This design was run with modified .lib files in place of the original ASAP7 PDK's. Gate delays, capacitances and power were changed (see the excerpt below), so these are not the results of the original ASAP7. The PDK's .lef, .gds and wire RC files are unchanged.

===== src/rtl/prog_ram.sv =====
// Program/data RAM: DEPTH x DW array with a post-reset INIT_VAL sweep, a RUN-mode CPU port and a handshaked PROG loader.
// Latency: CPU read data appears on RAM_OUT one edge after RD_EN; PROG beats are written on the accepting edge.
// Backpressure: READY is low during INIT and PROG; PROG_READY follows PROG_EN while in PROG, otherwise 0.
//
// Ports:
//   CLK, CLR_N              clock, synchronous active-low reset
//   Ain, Din, WE, RD_EN     CPU address / write data / write enable / read enable (RUN only)
//   RAM_OUT, READY          registered read data, high only in RUN
//   PROG_EN, PROG_VALID,    programming request/hold, beat valid, beat data
//   PROG_DATA
//   PROG_READY, PROG_DONE,  beat acceptable, one-cycle pulse on PROG exit,
//   PROG_COUNT              words accepted in last/current session (saturates at DEPTH)
module prog_ram #(
    parameter int             DW       = 8,
    parameter int             AW       = 4,
    parameter logic [DW-1:0]  INIT_VAL = '0
) (
    input  logic          CLK,
    input  logic          CLR_N,
    input  logic [AW-1:0] Ain,
    input  logic [DW-1:0] Din,
    input  logic          WE,
    input  logic          RD_EN,
    output logic [DW-1:0] RAM_OUT,
    output logic          READY,
    input  logic          PROG_EN,
    input  logic          PROG_VALID,
    input  logic [DW-1:0] PROG_DATA,
    output logic          PROG_READY,
    output logic          PROG_DONE,
    output logic [AW:0]   PROG_COUNT
);
    localparam int          DEPTH    = 2 ** AW;
    localparam logic [AW:0] CNT_FULL = {1'b1, {AW{1'b0}}};

    typedef enum logic [1:0] {
        ST_INIT = 2'd0,
        ST_RUN  = 2'd1,
        ST_PROG = 2'd2
    } state_t;

    state_t        state_q, state_d;
    logic [AW-1:0] cnt_q, cnt_d;
    logic [AW-1:0] ptr_q, ptr_d;
    logic [AW:0]   count_q, count_d;
    logic          done_q, done_d;
    logic [DW-1:0] ram_out_q;

    logic [DW-1:0] mem_q [DEPTH];

    // Single shared write port: sweep, CPU write and PROG beat are mutually
    // exclusive by state, so one address/data mux feeds the array.
    logic          mem_we;
    logic [AW-1:0] mem_addr;
    logic [DW-1:0] mem_wdat;
    logic          rd_fire;

    always_comb begin
        state_d  = state_q;
        cnt_d    = cnt_q;
        ptr_d    = ptr_q;
        count_d  = count_q;
        done_d   = 1'b0;
        mem_we   = 1'b0;
        mem_addr = cnt_q;
        mem_wdat = INIT_VAL;
        rd_fire  = 1'b0;

        case (state_q)
            ST_INIT: begin
                mem_we   = 1'b1;
                mem_addr = cnt_q;
                mem_wdat = INIT_VAL;
                cnt_d    = cnt_q + 1'b1;
                if (cnt_q == {AW{1'b1}}) begin
                    state_d = ST_RUN;
                end
            end
            ST_RUN: begin
                // Entering PROG takes priority; the CPU strobes of that cycle are dropped.
                if (PROG_EN) begin
                    state_d = ST_PROG;
                    ptr_d   = Ain;
                    count_d = '0;
                end else begin
                    rd_fire = RD_EN;
                    if (WE) begin
                        mem_we   = 1'b1;
                        mem_addr = Ain;
                        mem_wdat = Din;
                    end
                end
            end
            ST_PROG: begin
                if (!PROG_EN) begin
                    state_d = ST_RUN;
                    done_d  = 1'b1;
                end else if (PROG_VALID) begin
                    mem_we   = 1'b1;
                    mem_addr = ptr_q;
                    mem_wdat = PROG_DATA;
                    ptr_d    = ptr_q + 1'b1;
                    if (count_q != CNT_FULL) begin
                        count_d = count_q + 1'b1;
                    end
                end
            end
            default: begin
                state_d = ST_INIT;
            end
        endcase
    end

    always_ff @(posedge CLK) begin
        if (!CLR_N) begin
            state_q <= ST_INIT;
            cnt_q   <= '0;
            ptr_q   <= '0;
            count_q <= '0;
            done_q  <= 1'b0;
        end else begin
            state_q <= state_d;
            cnt_q   <= cnt_d;
            ptr_q   <= ptr_d;
            count_q <= count_d;
            done_q  <= done_d;
        end
    end

    // Read register sees the pre-write array contents, giving read-before-write
    // on a same-address WE+RD_EN cycle.
    always_ff @(posedge CLK) begin
        if (!CLR_N) begin
            ram_out_q <= '0;
        end else if (rd_fire) begin
            ram_out_q <= mem_q[Ain];
        end
    end

    // Array has no reset; a reset cycle simply suppresses the write.
    always_ff @(posedge CLK) begin
        if (CLR_N && mem_we) begin
            mem_q[mem_addr] <= mem_wdat;
        end
    end

    assign RAM_OUT    = ram_out_q;
    assign READY      = (state_q == ST_RUN);
    assign PROG_READY = (state_q == ST_PROG) && PROG_EN;
    assign PROG_DONE  = done_q;
    assign PROG_COUNT = count_q;

endmodule

===== config.mk =====
export PLATFORM = asap7
export DESIGN_NAME = prog_ram
export DESIGN_NICKNAME = d
export VERILOG_FILES = /design/src/rtl/prog_ram.sv
export SDC_FILE = /design/constraint.sdc
export NUM_CORES = 1
export LEC_CHECK = 0
export ABC_AREA = 1
export BC_NLDM_LIB_FILES = /design/modified/asap7sc7p5t_AO_RVT_FF_nldm_211120.lib /design/modified/asap7sc7p5t_INVBUF_RVT_FF_nldm_220122.lib /design/modified/asap7sc7p5t_OA_RVT_FF_nldm_211120.lib /design/modified/asap7sc7p5t_SIMPLE_RVT_FF_nldm_211120.lib /design/modified/asap7sc7p5t_SEQ_RVT_FF_nldm_220123.lib
export BUFFER_PORTS_ARGS = -buffer_cell BUFx2_ASAP7_75t_R
export CORE_MARGIN = 1
export CORE_UTILIZATION = 40
export CORNER = BC
export CTS_BUF_LIST = BUFx8_ASAP7_75t_R BUFx16f_ASAP7_75t_R
export DETAILED_ROUTE_END_ITERATION = 10
export SYNTH_ARGS = -nofsm -noshare
export SYNTH_HDL_FRONTEND = slang
export SYNTH_SLANG_ARGS = --single-unit
export TNS_END_PERCENT = 20

===== constraint.sdc =====
# times in ps, capacitances in fF
create_clock -name CLK -period 720 [get_ports CLK]
set_input_delay 72 -clock CLK [delete_from_list [all_inputs] [get_ports CLK]]
set_output_delay 72 -clock CLK [all_outputs]
set_load 0.5 [all_outputs]

===== asap7_excerpts/config.mk =====
# From asap7/config.mk (excerpt)
# A value set with ?= is a default, which the design's own settings replace.
export DONT_USE_CELLS          = *x1p*_ASAP7* *xp*_ASAP7*
export DONT_USE_CELLS          += SDF* ICG*
export IO_PLACER_H             ?= M4
export IO_PLACER_V             ?= M5
export MIN_ROUTING_LAYER       ?= M2
export MIN_CLK_ROUTING_LAYER   ?= M4
export MAX_ROUTING_LAYER       ?= M7

===== asap7_excerpts/tech.lef =====
# From asap7/lef/asap7_tech_1x_201209.lef (excerpt)
LAYER M1
  TYPE ROUTING ;
  DIRECTION VERTICAL ;
  PITCH 0.036 ;
  WIDTH 0.018 ;
END M1
LAYER M2
  TYPE ROUTING ;
  DIRECTION HORIZONTAL ;
  WIDTH 0.018 ;
  PITCH 0.045 0.036 ;
END M2
LAYER M3
  TYPE ROUTING ;
  DIRECTION VERTICAL ;
  PITCH 0.036 ;
  WIDTH 0.018 ;
END M3
LAYER M4
  TYPE ROUTING ;
  DIRECTION HORIZONTAL ;
  PITCH 0.048 ;
  WIDTH 0.024 ;
END M4
LAYER M5
  TYPE ROUTING ;
  DIRECTION VERTICAL ;
  PITCH 0.048 ;
  WIDTH 0.024 ;
END M5
LAYER M6
  TYPE ROUTING ;
  DIRECTION HORIZONTAL ;
  PITCH 0.064 ;
  WIDTH 0.032 ;
END M6
LAYER M7
  TYPE ROUTING ;
  DIRECTION VERTICAL ;
  PITCH 0.064 ;
  WIDTH 0.032 ;
  TYPE ROUTING ;
  DIRECTION VERTICAL ;
END M7
# From asap7/lef/asap7sc7p5t_28_R_1x_220121a.lef (excerpt)
SITE asap7sc7p5t
  CLASS CORE ;
  SIZE 0.054 BY 0.270 ;
END asap7sc7p5t

===== asap7_excerpts/setRC.tcl =====
# From asap7/setRC.tcl (excerpt)
# kohm/um and fF/um, for estimates until the routed wires are extracted.
set_layer_rc -layer M2 -resistance 4.62311E-02 -capacitance 1.84542E-01
set_layer_rc -layer M3 -resistance 3.63251E-02 -capacitance 1.53955E-01
set_layer_rc -layer M4 -resistance 2.03083E-02 -capacitance 1.89434E-01
set_layer_rc -layer M5 -resistance 1.93005E-02 -capacitance 1.71593E-01
set_layer_rc -layer M6 -resistance 1.18619E-02 -capacitance 1.76146E-01
set_layer_rc -layer M7 -resistance 1.25311E-02 -capacitance 1.47030E-01
set_wire_rc -signal -resistance 3.23151E-02 -capacitance 1.73323E-01
set_wire_rc -clock -resistance 5.13971E-02 -capacitance 1.44549E-01

===== asap7_excerpts/modified/cells.lib =====
/* modified .lib: these are not the original PDK's values */
/* Excerpt of the modified library that the flow read. Cells: for some kinds of gate, the type with
   the most total area after synthesis of run 1. Some cells of the worst setup path after synthesis
   of run 1 are included. Delay tables are given for some arcs of that path, cut to the rows and
   columns near its slews and loads. The other tables are samples, cut to their first index points.
   All files have the units and conditions of the first. Other cells, attributes and tables are
   omitted. */
/* /design/modified/asap7sc7p5t_AO_RVT_FF_nldm_211120.lib (modified) */
library (asap7sc7p5t_AO_RVT_FF_nldm_211120) {
  delay_model : table_lookup;
  capacitive_load_unit (1,ff);
  leakage_power_unit : "1pW";
  time_unit : "1ps";
  voltage_unit : "1V";
  nom_voltage : 0.77;
  lu_table_template (delay_template_7x7_x1) {
    variable_1 : input_net_transition;
    variable_2 : total_output_net_capacitance;
  }
  cell (AO21x1_ASAP7_75t_R) {
    area : 0.08748;
    leakage_power () {
      value : 46.7486;
    }
    pin (Y) {
      direction : output;
      function : "(A1 * A2) + (B)";
    }
    pin (A1) {
      direction : input;
      capacitance : 0.849411;
      rise_capacitance : 0.849411;
      fall_capacitance : 0.837888;
    }
    pin (A2) {
      direction : input;
      capacitance : 0.868817;
      rise_capacitance : 0.868817;
      fall_capacitance : 0.868581;
    }
    pin (B) {
      direction : input;
      capacitance : 0.869214;
      rise_capacitance : 0.858741;
      fall_capacitance : 0.869214;
    }
  }
  cell (AOI21x1_ASAP7_75t_R) {
    area : 0.11664;
    pin (Y) {
      direction : output;
      function : "(!A1 * !B) + (!A2 * !B)";
      timing () {
        related_pin : "A2";
        timing_sense : negative_unate;
        timing_type : combinational;
        cell_rise (delay_template_7x7_x1) {
          index_1 ("20, 40");
          index_2 ("0.72, 1.44");
          values ( \
            "8.78514, 10.595", \
            "10.9451, 13.1377" \
          );
        }
      }
    }
    pin (A1) {
      direction : input;
      capacitance : 1.69851;
      rise_capacitance : 1.67589;
      fall_capacitance : 1.69851;
    }
    pin (A2) {
      direction : input;
      capacitance : 1.49298;
      rise_capacitance : 1.49171;
      fall_capacitance : 1.49298;
    }
    pin (B) {
      direction : input;
      capacitance : 1.70102;
      rise_capacitance : 1.70102;
      fall_capacitance : 1.69761;
    }
  }
}
/* /design/modified/asap7sc7p5t_INVBUF_RVT_FF_nldm_220122.lib (modified) */
library (asap7sc7p5t_INVBUF_RVT_FF_nldm_211120) {
  lu_table_template (delay_template_7x7_x1) {
    variable_1 : input_net_transition;
    variable_2 : total_output_net_capacitance;
  }
  cell (BUFx2_ASAP7_75t_R) {
    area : 0.0729;
    leakage_power () {
      value : 95.6765;
    }
    pin (Y) {
      direction : output;
      function : "A";
    }
    pin (A) {
      direction : input;
      capacitance : 0.55396;
      rise_capacitance : 0.55396;
      fall_capacitance : 0.553638;
    }
  }
  cell (BUFx3_ASAP7_75t_R) {
    area : 0.08748;
    pin (Y) {
      direction : output;
      function : "A";
      timing () {
        related_pin : "A";
        timing_sense : positive_unate;
        timing_type : combinational;
        cell_fall (delay_template_7x7_x1) {
          index_1 ("5, 10");
          index_2 ("5.76, 11.52, 23.04");
          values ( \
            "14.1918, 18.3178, 26.1234", \
            "15.5749, 19.7026, 27.5199" \
          );
        }
      }
    }
    pin (A) {
      direction : input;
      capacitance : 0.665772;
      rise_capacitance : 0.665631;
      fall_capacitance : 0.665772;
    }
  }
  cell (INVx1_ASAP7_75t_R) {
    area : 0.04374;
    leakage_power () {
      value : 29.0284;
    }
    pin (Y) {
      direction : output;
      function : "!A";
      timing () {
        related_pin : "A";
        timing_sense : negative_unate;
        timing_type : combinational;
        cell_fall (delay_template_7x7_x1) {
          index_1 ("20, 40");
          index_2 ("1.44, 2.88");
          values ( \
            "14.4275, 20.3896", \
            "18.4837, 26.5459" \
          );
        }
      }
    }
    pin (A) {
      direction : input;
      capacitance : 0.888831;
      rise_capacitance : 0.888781;
      fall_capacitance : 0.888831;
    }
  }
}
/* /design/modified/asap7sc7p5t_OA_RVT_FF_nldm_211120.lib (modified) */
library (asap7sc7p5t_OA_RVT_FF_nldm_211120) {
  lu_table_template (delay_template_7x7_x1) {
    variable_1 : input_net_transition;
    variable_2 : total_output_net_capacitance;
  }
  power_lut_template (power_template_7x7_x1) {
    variable_1 : input_transition_time;
    variable_2 : total_output_net_capacitance;
  }
  cell (OAI21x1_ASAP7_75t_R) {
    area : 0.11664;
    leakage_power () {
      value : 74.1754;
    }
    pin (Y) {
      direction : output;
      function : "(!A1 * !A2) + (!B)";
      timing () {
        related_pin : "A2";
        timing_sense : negative_unate;
        timing_type : combinational;
        cell_fall (delay_template_7x7_x1) {
          index_1 ("20, 40, 80");
          index_2 ("0.72, 1.44");
          values ( \
            "8.36556, 10.1542", \
            "10.1684, 12.3779", \
            "12.2802, 15.118" \
          );
        }
      }
      internal_power () {
        related_pin : "B";
        when : "(!A1 * A2)";
        rise_power (power_template_7x7_x1) {
          index_1 ("5, 10, 20");
          index_2 ("0.72, 1.44");
          values ( \
            "0.345215, 0.35189", \
            "0.337218, 0.341246", \
            "0.337313, 0.34037" \
          );
        }
      }
    }
    pin (A1) {
      direction : input;
      capacitance : 1.67293;
      rise_capacitance : 1.67293;
      fall_capacitance : 1.65364;
    }
    pin (A2) {
      direction : input;
      capacitance : 1.45654;
      rise_capacitance : 1.45477;
      fall_capacitance : 1.45654;
    }
    pin (B) {
      direction : input;
      capacitance : 1.8615;
      rise_capacitance : 1.86066;
      fall_capacitance : 1.8615;
    }
  }
}
/* /design/modified/asap7sc7p5t_SIMPLE_RVT_FF_nldm_211120.lib (modified) */
library (asap7sc7p5t_SIMPLE_RVT_FF_nldm_250407) {
  lu_table_template (delay_template_7x7) {
    variable_1 : input_net_transition;
    variable_2 : total_output_net_capacitance;
  }
  power_lut_template (power_template_7x7) {
    variable_1 : input_transition_time;
    variable_2 : total_output_net_capacitance;
  }
  cell (AND3x1_ASAP7_75t_R) {
    area : 0.08748;
    cell_leakage_power : 46.4273;
    leakage_power () {
      value : 46.4273;
    }
    pin (Y) {
      direction : output;
      function : "(A * B * C)";
      timing () {
        related_pin : "A";
        timing_sense : positive_unate;
        timing_type : combinational;
        cell_rise (delay_template_7x7) {
          index_1 ("5, 10, 20");
          index_2 ("0.72, 1.44, 2.88");
          values ( \
            "18.7602, 21.8093, 27.0157", \
            "20.2559, 23.2879, 28.4862", \
            "23.2205, 26.2685, 31.4832" \
          );
        }
      }
    }
    pin (A) {
      direction : input;
      capacitance : 0.666388;
      rise_capacitance : 0.66547;
      fall_capacitance : 0.666388;
    }
    pin (B) {
      direction : input;
      capacitance : 0.624696;
      rise_capacitance : 0.624696;
      fall_capacitance : 0.613302;
    }
    pin (C) {
      direction : input;
      capacitance : 0.658325;
      rise_capacitance : 0.658325;
      fall_capacitance : 0.646148;
    }
  }
  cell (NAND2x1_ASAP7_75t_R) {
    area : 0.08748;
    cell_leakage_power : 69.3717;
    leakage_power () {
      value : 69.3717;
    }
    pin (Y) {
      direction : output;
      function : "(!A) + (!B)";
      internal_power () {
        related_pin : "B";
        rise_power (power_template_7x7) {
          index_1 ("5, 10");
          index_2 ("0.72, 1.44");
          values ( \
            "0.196834, 0.215203", \
            "0.179524, 0.195461" \
          );
        }
      }
    }
    pin (A) {
      direction : input;
      capacitance : 1.03582;
      rise_capacitance : 1.03582;
      fall_capacitance : 1.0035;
    }
    pin (B) {
      direction : input;
      capacitance : 1.03733;
      rise_capacitance : 1.03578;
      fall_capacitance : 1.03733;
    }
  }
  cell (NAND3x1_ASAP7_75t_R) {
    area : 0.16038;
    pin (Y) {
      direction : output;
      function : "(!A) + (!B) + (!C)";
      timing () {
        related_pin : "A";
        timing_sense : negative_unate;
        timing_type : combinational;
        cell_rise (delay_template_7x7) {
          index_1 ("40, 80");
          index_2 ("1.44, 2.88, 5.76, 11.52");
          values ( \
            "20.6139, 26.9843, 37.186, 54.6586", \
            "27.9266, 36.3766, 49.6192, 70.2815" \
          );
        }
      }
    }
    pin (A) {
      direction : input;
      capacitance : 1.36385;
      rise_capacitance : 1.35962;
      fall_capacitance : 1.36385;
    }
    pin (B) {
      direction : input;
      capacitance : 1.32668;
      rise_capacitance : 1.32668;
      fall_capacitance : 1.2836;
    }
    pin (C) {
      direction : input;
      capacitance : 1.28007;
      rise_capacitance : 1.28007;
      fall_capacitance : 1.23236;
    }
  }
  cell (NOR2x1_ASAP7_75t_R) {
    area : 0.08748;
    cell_leakage_power : 28.8999;
    leakage_power () {
      value : 28.8999;
    }
    pin (Y) {
      direction : output;
      function : "(!A * !B)";
      timing () {
        related_pin : "A";
        timing_sense : negative_unate;
        timing_type : combinational;
        cell_rise (delay_template_7x7) {
          index_1 ("5, 10, 20");
          index_2 ("0.72, 1.44, 2.88");
          values ( \
            "10.1594, 12.9879, 18.5201", \
            "11.9842, 14.903, 20.4629", \
            "14.3352, 17.8152, 23.9932" \
          );
        }
      }
    }
    pin (A) {
      direction : input;
      capacitance : 1.02407;
      rise_capacitance : 0.989585;
      fall_capacitance : 1.02407;
    }
    pin (B) {
      direction : input;
      capacitance : 1.03794;
      rise_capacitance : 1.03794;
      fall_capacitance : 1.0361;
    }
  }
  cell (OR4x1_ASAP7_75t_R) {
    area : 0.10206;
    cell_leakage_power : 64.1927;
    leakage_power () {
      value : 64.1927;
    }
    pin (Y) {
      direction : output;
      function : "(A) + (B) + (C) + (D)";
      timing () {
        related_pin : "A";
        timing_sense : positive_unate;
        timing_type : combinational;
        cell_rise (delay_template_7x7) {
          index_1 ("5, 10");
          index_2 ("0.72, 1.44, 2.88");
          values ( \
            "8.25666, 9.96144, 13.1586", \
            "9.4364, 11.1432, 14.3498" \
          );
        }
      }
    }
    pin (A) {
      direction : input;
      capacitance : 0.722623;
      rise_capacitance : 0.722623;
      fall_capacitance : 0.720918;
    }
    pin (B) {
      direction : input;
      capacitance : 0.67501;
      rise_capacitance : 0.662358;
      fall_capacitance : 0.67501;
    }
    pin (C) {
      direction : input;
      capacitance : 0.673567;
      rise_capacitance : 0.659633;
      fall_capacitance : 0.673567;
    }
    pin (D) {
      direction : input;
      capacitance : 0.693487;
      rise_capacitance : 0.678337;
      fall_capacitance : 0.693487;
    }
  }
  cell (XNOR2x2_ASAP7_75t_R) {
    area : 0.16038;
    cell_leakage_power : 166.714;
    leakage_power () {
      value : 166.714;
    }
    pin (Y) {
      direction : output;
      function : "(A * B) + (!A * !B)";
      timing () {
        related_pin : "A";
        timing_sense : non_unate;
        timing_type : combinational;
        cell_rise (delay_template_7x7) {
          index_1 ("5, 10, 20");
          index_2 ("1.44, 2.88, 5.76");
          values ( \
            "21.5647, 23.9228, 28.1564", \
            "22.7663, 25.13, 29.3594", \
            "24.8694, 27.2301, 31.4704" \
          );
        }
      }
    }
    pin (A) {
      direction : input;
      capacitance : 1.16882;
      rise_capacitance : 1.1619;
      fall_capacitance : 1.16882;
    }
    pin (B) {
      direction : input;
      capacitance : 1.09549;
      rise_capacitance : 1.09549;
      fall_capacitance : 0.991674;
    }
  }
}
/* /design/modified/asap7sc7p5t_SEQ_RVT_FF_nldm_220123.lib (modified) */
library (asap7sc7p5t_SEQ_RVT_FF_nldm_220123) {
  lu_table_template (delay_template_7x7) {
    variable_1 : input_net_transition;
    variable_2 : total_output_net_capacitance;
  }
  power_lut_template (passive_power_template_7x1) {
    variable_1 : input_transition_time;
  }
  cell (DFFHQNx1_ASAP7_75t_R) {
    area : 0.2916;
    leakage_power () {
      value : 106.996;
    }
    pin (QN) {
      direction : output;
      function : "IQN";
      timing () {
        related_pin : "CLK";
        timing_sense : non_unate;
        timing_type : rising_edge;
        cell_rise (delay_template_7x7) {
          index_1 ("5, 10");
          index_2 ("0.72, 1.44");
          values ( \
            "32.7423, 35.9736", \
            "34.268, 37.4607" \
          );
        }
      }
    }
    pin (CLK) {
      direction : input;
      capacitance : 0.605532;
      rise_capacitance : 0.600241;
      fall_capacitance : 0.605532;
      internal_power () {
        when : "(!D * !QN)";
        fall_power (passive_power_template_7x1) {
          index_1 ("5, 10");
          values ( \
            "0.576651, 0.571996" \
          );
        }
      }
    }
    pin (D) {
      direction : input;
      capacitance : 0.720766;
      rise_capacitance : 0.720766;
      fall_capacitance : 0.718337;
    }
    ff (IQN,IQNN) {
      clocked_on : "CLK";
      next_state : "!D";
    }
  }
}

# results with the modified .lib
# Yosys cells after proc, flatten, opt, wreduce, memory -nomap -nowiden
# Memory sizes are Yosys's and may differ from the RTL's. A register that Yosys moved wholly into a read port is not among the register bits.
# Cells that the tools add are included.
# word_totals
regBits	16
mem_bits_rw	128
in_bits	26
mem_count	1
# op_classes
add_sub_neg	3
n_eq_ne	10
mux	33
reduce_logical	9
# memory_table
name	words	word_bits	rd	rd_clocked_by_memory_dff	write_ports	line	text
mem_q	16	8	1	1	1	49	logic [DW-1:0] mem_q [DEPTH];
# ops
cell	count
8-bit two-way mux	4
4-bit two-way mux	7
5-bit two-way mux	4
4-bit case mux with 2 select lines	2
8-bit case mux with 2 select lines	1
2-bit != test, second input constant	5
5-bit case mux with 2 select lines	1
1-bit two-way mux	9
4-bit by 1-bit adder with 4-bit output, second input constant	2
2-bit two-way mux	3
2-bit case mux with 3 select lines	1
5-bit by 1-bit adder with 5-bit output, second input constant	1
5-bit != test, second input constant	1
5-bit AND reduction	1
4-bit equality test, second input constant	1
4-bit AND reduction	1
1-bit case mux with 3 select lines	1
3-bit AND reduction	1
2-bit by 1-bit equality test with 1-bit output, second input constant	1
2-bit equality test, second input constant	1
1-bit logical AND	2
2-bit logical NOT	1
2-bit by 1-bit != test with 1-bit output, second input constant	1
2-bit AND reduction	1
other kinds (2)	2

# Longest topological paths before layout
# Gate-level depths: netlist of run 1.
# logic_depth
depth_word	6
depth_mapped	10
depth_no_buf	9

# Least setup slack after synthesis of run 1
# OpenSTA, ideal clock, no wires.
# synth_path
path_type	input to register
start	input port PROG_VALID
end	memory mem_q[8][2]
setup_ps	14.2
arrival_time_ps	254.1
required_ps	705.8
path_slack_ps	451.7
stages	9
path_buffers	2
cell_sequence	BUFx3 -> NAND2x2 -> INVx1 -> AOI21x1 -> AOI211x1 -> NAND3x1 -> BUFx3 -> OAI21x1 -> NAND2x1
# synth_between
elab_chain_cells	6
elab_cells_between_ends	12
classes_between	mux: 11; reduce/logical: 1
# synth_lines
item	line	text
from (decl)	27	input logic PROG_VALID,
1-bit two-way mux	98	end else if (PROG_VALID) begin
1-bit two-way mux	95	if (!PROG_EN) begin
1-bit case mux with 3 select lines	69	case (state_q)
1-bit logical AND	142	if (CLR_N && mem_we) begin
1-bit two-way mux	142	
1-bit two-way mux (not written as such)	143	mem_q[mem_addr] <= mem_wdat;
to (decl)	49	
# Several ways; a longest one is shown, not always the timed one.

# Worst setup path after layout of run 1
# layout_path
start	register state_q[0]
end	memory mem_q[10][7]
# layout_between
elab_chain_cells	5
elab_cells_between_ends	9
classes_between	eq/ne: 2; mux: 5; reduce/logical: 2
# layout_lines
item	line	text
from (decl)	42	state_t state_q, state_d;
from (signal assigned)	122	state_q <= state_d;
2-bit equality test, or another cell as far along	69	
1-bit case mux with 3 select lines	69	
1-bit logical AND	142	
1-bit two-way mux	142	
1-bit two-way mux (not written as such)	143	
# Several ways; a longest one is shown, not always the timed one.

# The excerpt's cells in the synthesized netlist of run 1
# synth_cells_by_type
cell_type	count	total_area_um2
DFFHQNx1	152	44.323
OAI21x1	135	15.746
NAND2x1	163	14.259
AO21x1	154	13.472
INVx1	156	6.823
OR4x1	65	6.634
BUFx2	75	5.468
AOI21x1	32	3.732
BUFx3	18	1.575
NOR2x1	16	1.400
AND3x1	13	1.137
NAND3x1	6	0.962
XNOR2x2	1	0.160
other types (20)	147	16.067
total	1133	131.759

# Slew, load and delay along the worst setup path after synthesis of run 1
# OpenSTA, ideal clock, no wires.
# synth_path_start
path_type	input to register
port_arrival_ps	72.0
# synth_arcs
cell_type	arc	edge_in_out	input_transition_ps	output_load_fF	arc_delay_ps
BUFx3	A to Y	fall to fall	0.0	6.92	13.6
NAND2x2	B to Y	fall to rise	12.6	6.59	18.1
INVx1	A to Y	rise to fall	27.7	2.36	20.3
AOI21x1	A2 to Y	fall to rise	25.2	1.34	11.0
AOI211x1	A2 to Y	rise to fall	13.4	6.33	30.6
NAND3x1	A to Y	fall to rise	55.0	4.91	38.5
BUFx3	A to Y	rise to rise	47.2	14.55	28.4
OAI21x1	A2 to Y	rise to fall	28.0	1.00	9.9
NAND2x1	A to Y	fall to rise	13.4	0.72	11.7
# synth_path_end
arrival_time_ps	254.1
required_ps	705.8
path_slack_ps	451.7

# results with the modified .lib
==> summary.md, run 1 <==
| Metric | Value |
|---|---|
| Clock sinks | 152 |
| Fin Setup TNS | 0 ps |
| Tcrit/Tclk final | 62.4% |
| Layout cell share with drive strength beyond 1 | 12.5% |
| Hold Path Class | reg -> reg |
| Hold slack | 43.4 ps |
| Gate count after technology mapping | 1,133 |
| M3 WL | 1370 µm |
| Synth area leaders | DFFHQNx1 34%, OAI21x1 12%, NAND2x1 11% |
| Die outline width | 20.1 µm |
| Nets | 1,130 |
| Switching Fraction | 29.9% |
| Worst R2R Path Depth | 7 |
| I/O Pins | 42 |
| Clock root cell | BUFx8 |
| Fin Clk Skew | 5.44 ps |
| Final Max Slew Viols | 0 |
| Fillcell total | 1,607 |
| H-tree depth | 4 |
| P_int | 0.000533 W |
| Layout Cells excl Fill | 1,249 |
| Post-Syn Nets | 1,159 |
| Cell repeated most along the worst path | NAND3x2 |
| Hold EP | PROG_COUNT[0]$_SDFFE_PN0P_ |
| Vias/cell | 7.39 |
| Detailed-route DRC error count | 0 |
| Global Route Usage Sum | 8.46% |
| Maximum buffer depth of the clock tree | 2 |
| Critical R2R Capture | mem_q[10][7]$_DFFE_PP_ |
| Die area | 406 µm² |
| Endpoints failing setup | 0 |
| Worst endpoint data arrival time | 486 ps |
| Resize count post-CTS | 0 |
| Reg2Reg Setup Slack | 271 ps |
| CP max FO | 34 |
| GP Congestion | 0.555 |
| MaxCap Viol Count | 0 |
| Design Power | 0.000760 W |
| # placed instances | 1,217 |
| Synth top area share | 33.6% |
| Syn_area_per_cell | 0.116 µm² |
| DR WL/cell | 2.24 µm |
| Via count of the first global-routing pass | 8,276 |
| Critical path cell sequence | INVx4 > NOR2x2 > NAND3x1 > NAND3x2 > NAND3x2 > OAI21x1 > NAND2x1 |
| Post-synthesis register bit count | 152 |
| Post-DP HPWL | 1660 µm |
| Setup bufs post-CTS | 0 |
| Startpoint type of the worst setup path | register |
| Initial Utilization | 40.9% |
| Sequential share of the synthesized area | 33.6% |
| RSZ-0062 raised after global routing | no |
| Top_reg_cell synth | DFFHQNx1 |
| Power per Cell Area | 5430 nW/µm² |
| Required time of the worst setup path | 757 ps |
| Area Growth Syn to Fin | 6.22% |
| Largest net degree at the start of global routing | 65 |
| Clock Pin Slew Worst Setup and Hold Paths | 10 ps |
| Hold path cells | 1 |
| WS Path Type | reg -> reg |
| Combinational Power Share | 9.5% |
| Routed M2 length | 1180 µm |
| P_sw | 0.000228 W |
| Maximum vdd ir drop | 0.00247 V |
| Post-Syn Area | 132 µm² |
| Seq pwr share | 33.5% |
| Core area | 322 µm² |
| Most numerous cell in the Yosys netlist | NAND2x1 |
| Status | complete, no violations |
| Starting DRT DRC Count | 152 |
| Routed Antenna Nets | 0 |
| First-pass GRT wire length | 4340 µm |
| Rel. slew slack | 25.9% |
| Most frequent cells after synthesis | 163 x NAND2x1, 156 x INVx1, 154 x AO21x1, 152 x DFFHQNx1, 135 x OAI21x1 |
| CTS tree | built |
| Leak | 71.3 nW |
| ANT cells | 0 |
| CTS Hold Bufs | 0 |
| Drt first pass iters | 4 |
| Critical path's largest stage delay | 130 ps |
| Slowest CP cell | NAND3x2 |
| PortBufs | 41 |
| Post-synthesis async set-or-reset flop share | 0% |
| Post-layout min period | 449 ps |
| Hold Crit Start | PROG_COUNT[0]$_SDFFE_PN0P_ |
| Yosys top cell by area | DFFHQNx1 |
| Hold Fails Final Rpt | 0 |
| RR Startpoint | state_q[0]$_SDFFE_PN0P_ |
| Fmax | 2230 MHz |
| Final WL | 2790 µm |
| Clock network power share | 57.0% |
| TritonCTS Buffers | 17 |
| Site Rows | 66 |
| Synth warnings | 1 |
| Clock Latency Late Sink | 51 ps |
| WL M4 | 192 µm |
| GRT Residual Overflow | 0 |
| Worst Tran Pin Value | 237 ps |
| Netlist cell types | 33 |
| Die height | 20.1 µm |
| Via count | 9,226 |
| Endpoint class of the critical path | register |
cells by family after synthesis:
kind of cell | count (synthesis) | share of synthesized area (%)
flip-flops | 152 | 33.6
buffers and inverters | 262 | 11.6
XOR/XNOR | 2 | 0.243
AND/OR/NAND/NOR | 353 | 25.5
AO/OA/AOI/OAI | 364 | 29.0
power groups by stage:
stage / Sequential (W) / Clock (W) / Combinational [W]
after floorplan: 0.000261 / 0 / 0.0000641
after global placement: 0.000262 / 0 / 0.0000721
after detailed placement: 0.000262 / 0 / 0.0000720
after CTS: 0.000255 / 0.000436 / 0.0000721
after global routing: 0.000254 / 0.000447 / 0.0000748
final: 0.000255 / 0.000434 / 0.0000721
worst max-delay path, delay by kind of cell, from the launching register on:
family          cells  cell delay [ps]
simple gates        5              278
flops               1               72
buf+inv             1               33
compound gates      1               17
registers in the layout (all words and copies together) (netlist names):
name / count
PROG_COUNT: 5
PROG_DONE: 1
RAM_OUT: 8
cnt_q: 4
mem_q: 128
ptr_q: 4
state_q: 2
per-layer routing:
metal | GRT usage, % | up-vias | part of all wire [%]
M7 | 0 | - | 0
M6 | 0 | 0 | 0
M5 | 1.76 | 0 | 1.8
M4 | 1.90 | 44 | 6.9
M3 | 16.9 | 381 | 49
M2 | 20.6 | 5103 | 42
M1 | - | 3698 | -
per-stage QoR:
stage	utilization [%]	worst slack, ps	area [µm²]
2_1_floorplan	-	452	132
3_3_place_gp	40.9	293	132
3_5_place_dp	40.9	290	132
4_1_cts	43.4	288	140
5_1_grt	43.4	268	140
6_report	43.4	271	140
worst max path at each step:
stage	endpoint	from	slack (ps)	cells past startpoint
after floorplan	mem_q[8][2]$_DFFE_PP_	PROG_VALID	452	9
after global routing	mem_q[2][4]$_DFFE_PP_	state_q[0]$_SDFFE_PN0P_	268	7
after detailed placement	mem_q[14][5]$_DFFE_PP_	Ain[1]	290	7
final	mem_q[10][7]$_DFFE_PP_	state_q[0]$_SDFFE_PN0P_	271	7
after CTS	mem_q[10][7]$_DFFE_PP_	state_q[0]$_SDFFE_PN0P_	288	7
after global placement	mem_q[14][5]$_DFFE_PP_	Ain[1]	293	7
layout by cell type (no fill, tap or decap), types with 12 or more instances in the layout:
cell type,n
BUFx16f,22
BUFx2,41
AND3x1,13
OAI21x1,135
AO21x1,154
DFFHQNx1,152
NAND2x1,163
OA21x2,23
NAND2x2,12
NOR2x1,16
OR4x1,65
INVx1,157
OR3x1,66
AOI21x1,32
layout make-up:
| class | instances | area (µm²) | share of cell area, % |
|---|---|---|---|
| Sequential cell | 152 | 44.3 | 31.7 |
| Multi-Input combinational cell | 719 | 72.4 | 51.7 |
| Tap cell | 132 | 3.85 | 2.75 |
| Timing Repair Buffer | 51 | 4.04 | 2.89 |
| Clock inverter | 9 | 0.758 | 0.542 |
| Clock buffer | 23 | 7.23 | 5.17 |
| Inverter | 163 | 7.35 | 5.25 |
Note: power is estimated with default switching activity, not from simulation.
==> run 2: changes to the inputs <==
clock period = 440 ps   (was 720 ps; I/O delays follow)
# results with the modified .lib
==> summary.md, run 2 (synthesized netlist as in run 1, its figures left out) <==
| Metric | Value |
|---|---|
| Site Rows | 66 (unchanged) |
| Maximum buffer depth of the clock tree | 2 (unchanged) |
| Rel. slew slack | 49.7% (+24 points) |
| Final WL | 2850 µm (+1.9%) |
| First-pass GRT wire length | 4410 µm (+1.5%) |
| Worst Tran Pin Value | 161 ps (-76.4 ps) |
| Multi-input logic area | 72.4 µm² (unchanged) |
| Core area | 322 µm² (unchanged) |
| Fillcell total | 1,649 (+2.6%) |
| Detailed-route DRC error count | 0 (unchanged) |
| TritonCTS Buffers | 17 (unchanged) |
| Tcrit/Tclk final | 81.6% (+19 points) |
| Endpoint class of the critical path | register |
| Clock root cell | BUFx8 |
| PortBufs | 41 (unchanged) |
| Slack of the critical path | 81.0 ps (-190 ps) |
| Global Route Usage Sum | 8.56% (+0.099 points) |
| H-tree depth | 4 (unchanged) |
| Via count of the first global-routing pass | 8,378 (+1.2%) |
| RSZ-0062 raised after global routing | no |
| Endpoints failing setup | 0 (unchanged) |
| Routed Antenna Nets | 0 (unchanged) |
| DP Worst Slack | 90.0 ps (-200 ps) |
| Post-DP HPWL | 1730 µm (+4.4%) |
| Clock Latency Late Sink | 54 ps (+3 ps) |
| Startpoint type of the worst setup path | register |
| I/O Pins | 42 (unchanged) |
| Initial Utilization | 40.9% (unchanged) |
| Post-layout min period | 359 ps (-90.1 ps) |
| ANT cells | 0 (unchanged) |
| Die height | 20.1 µm (unchanged) |
| Worst endpoint data arrival time | 396 ps (-91 ps) |
| WL M4 | 201 µm (+4.7%) |
| Power per Cell Area | 8730 nW/µm² (+61%) |
| Hold Path Class | in -> reg |
| CTS tree | built |
| Fin Clk Skew | 8.93 ps (+3.50 ps) |
| Vias/cell | 7.40 (+0.14%) |
| GRT Residual Overflow | 0 (unchanged) |
| Commonest cells after routing, fill and taps aside | 163 x NAND2x1, 157 x INVx1, 154 x AO21x1 |
| MaxCap Viol Count | 0 (unchanged) |
| Setup bufs post-CTS | 0 (unchanged) |
| Clock Pin Slew Worst Setup and Hold Paths | 10 ps (about the same) |
| Resize count post-CTS | 0 (unchanged) |
| Die area | 406 µm² (unchanged) |
| Max FFs per register | 128 (unchanged) |
| Routed M2 length | 1220 µm (+3.2%) |
| Maximum vdd ir drop | 0.00400 V (+62%) |
| DR WL/cell | 2.25 µm (+0.69%) |
| Layout cell share with drive strength beyond 1 | 13.7% (+1.2 points) |
| Final Max Slew Viols | 0 (unchanged) |
| Drt first pass iters | 3 (-1) |
| Fmax | 2790 MHz (+25%) |
| Fin Setup TNS | 0 ps (unchanged) |
| Area Growth Syn to Fin | 7.31% |
| Via count | 9,350 (+1.3%) |
| M3 WL | 1380 µm (+0.80%) |
| Hold Fails Final Rpt | 0 (unchanged) |
| Die outline width | 20.1 µm (unchanged) |
| Largest reg by FF count | mem_q |
| Status | complete, no violations |
| CTS Hold Bufs | 0 (unchanged) |
| Most common cell after layout, fill and taps aside | NAND2x1 |
| Required time of the worst setup path | 477 ps (-280 ps) |
| Largest net degree at the start of global routing | 65 (unchanged) |
| Clock sinks | 152 (unchanged) |
| FF+latch area | 44.3 µm² (unchanged) |
| Nets | 1,145 (+1.3%) |
| Starting DRT DRC Count | 166 (+9.2%) |
| GP Congestion | 0.553 (-0.47%) |
| CP max FO | 42 (+24%) |
| Leak | 73.6 nW (+3.2%) |
| WS Path Type | reg -> reg |
## run 2: through the flow
step / hold slack (ps) / instance area [µm²] / total power, W / cells / utilization (%)
global placement: 43.1 / 134 / 0.000550 / 1232 / 41.4
detailed placement: 43.6 / 134 / 0.000551 / 1232 / 41.4
floorplan: 41.3 / 132 / 0.000532 / 1133 / -
finish: 19.7 / 141 / 0.00123 / 1264 / 43.9
CTS: 18.7 / 141 / 0.00124 / 1264 / 43.9
global route: 20.2 / 141 / 0.00126 / 1264 / 43.9
## run 2: path summary, 6_finish.rpt
kind	cells past startpoint	start	endpoint	slack, ps
max	8	state_q[0]$_SDFFE_PN0P_	mem_q[11][5]$_DFFE_PP_	81
min reg2reg	1	PROG_COUNT[0]$_SDFFE_PN0P_	PROG_COUNT[0]$_SDFFE_PN0P_	44
min	3	CLR_N	cnt_q[3]$_SDFFE_PN0P_	20
max reg2reg	8	state_q[0]$_SDFFE_PN0P_	mem_q[11][5]$_DFFE_PP_	81
## run 2: critical path, cell delays in order (launching register included)
cell      delay (ps)
DFFHQNx1          72
INVx4             33
NOR2x2            36
NAND3x1           40
NAND3x2           36
NAND2x2           25
BUFx3             48
OAI21x1           15
NAND2x1           16
## run 2: report_power, final
part / internal [W] / switching (W)
registers: 0.000415 / 0.00000198
clock network: 0.000423 / 0.000272
logic: 0.0000334 / 0.0000890
total: 0.000871 / 0.000363
## run 2: cell type report
type                    instances  share of cell area, %
clock buffers                  24                   5.14
clock inverters                 8                  0.402
inverters                     163                   5.20
multi-input cells             719                   51.2
flip-flops and latches        152                   31.3
well taps                     132                   2.72
repair buffers                 66                   3.99
## run 2: layer usage
metal	share of wire, %	global-route usage, %	up-vias
M3	48	17.0	400
M4	7.1	1.81	40
M2	43	21.1	5182
M6	0	0	0
M5	1.5	1.63	0
M1	-	-	3728
M7	0	0	-
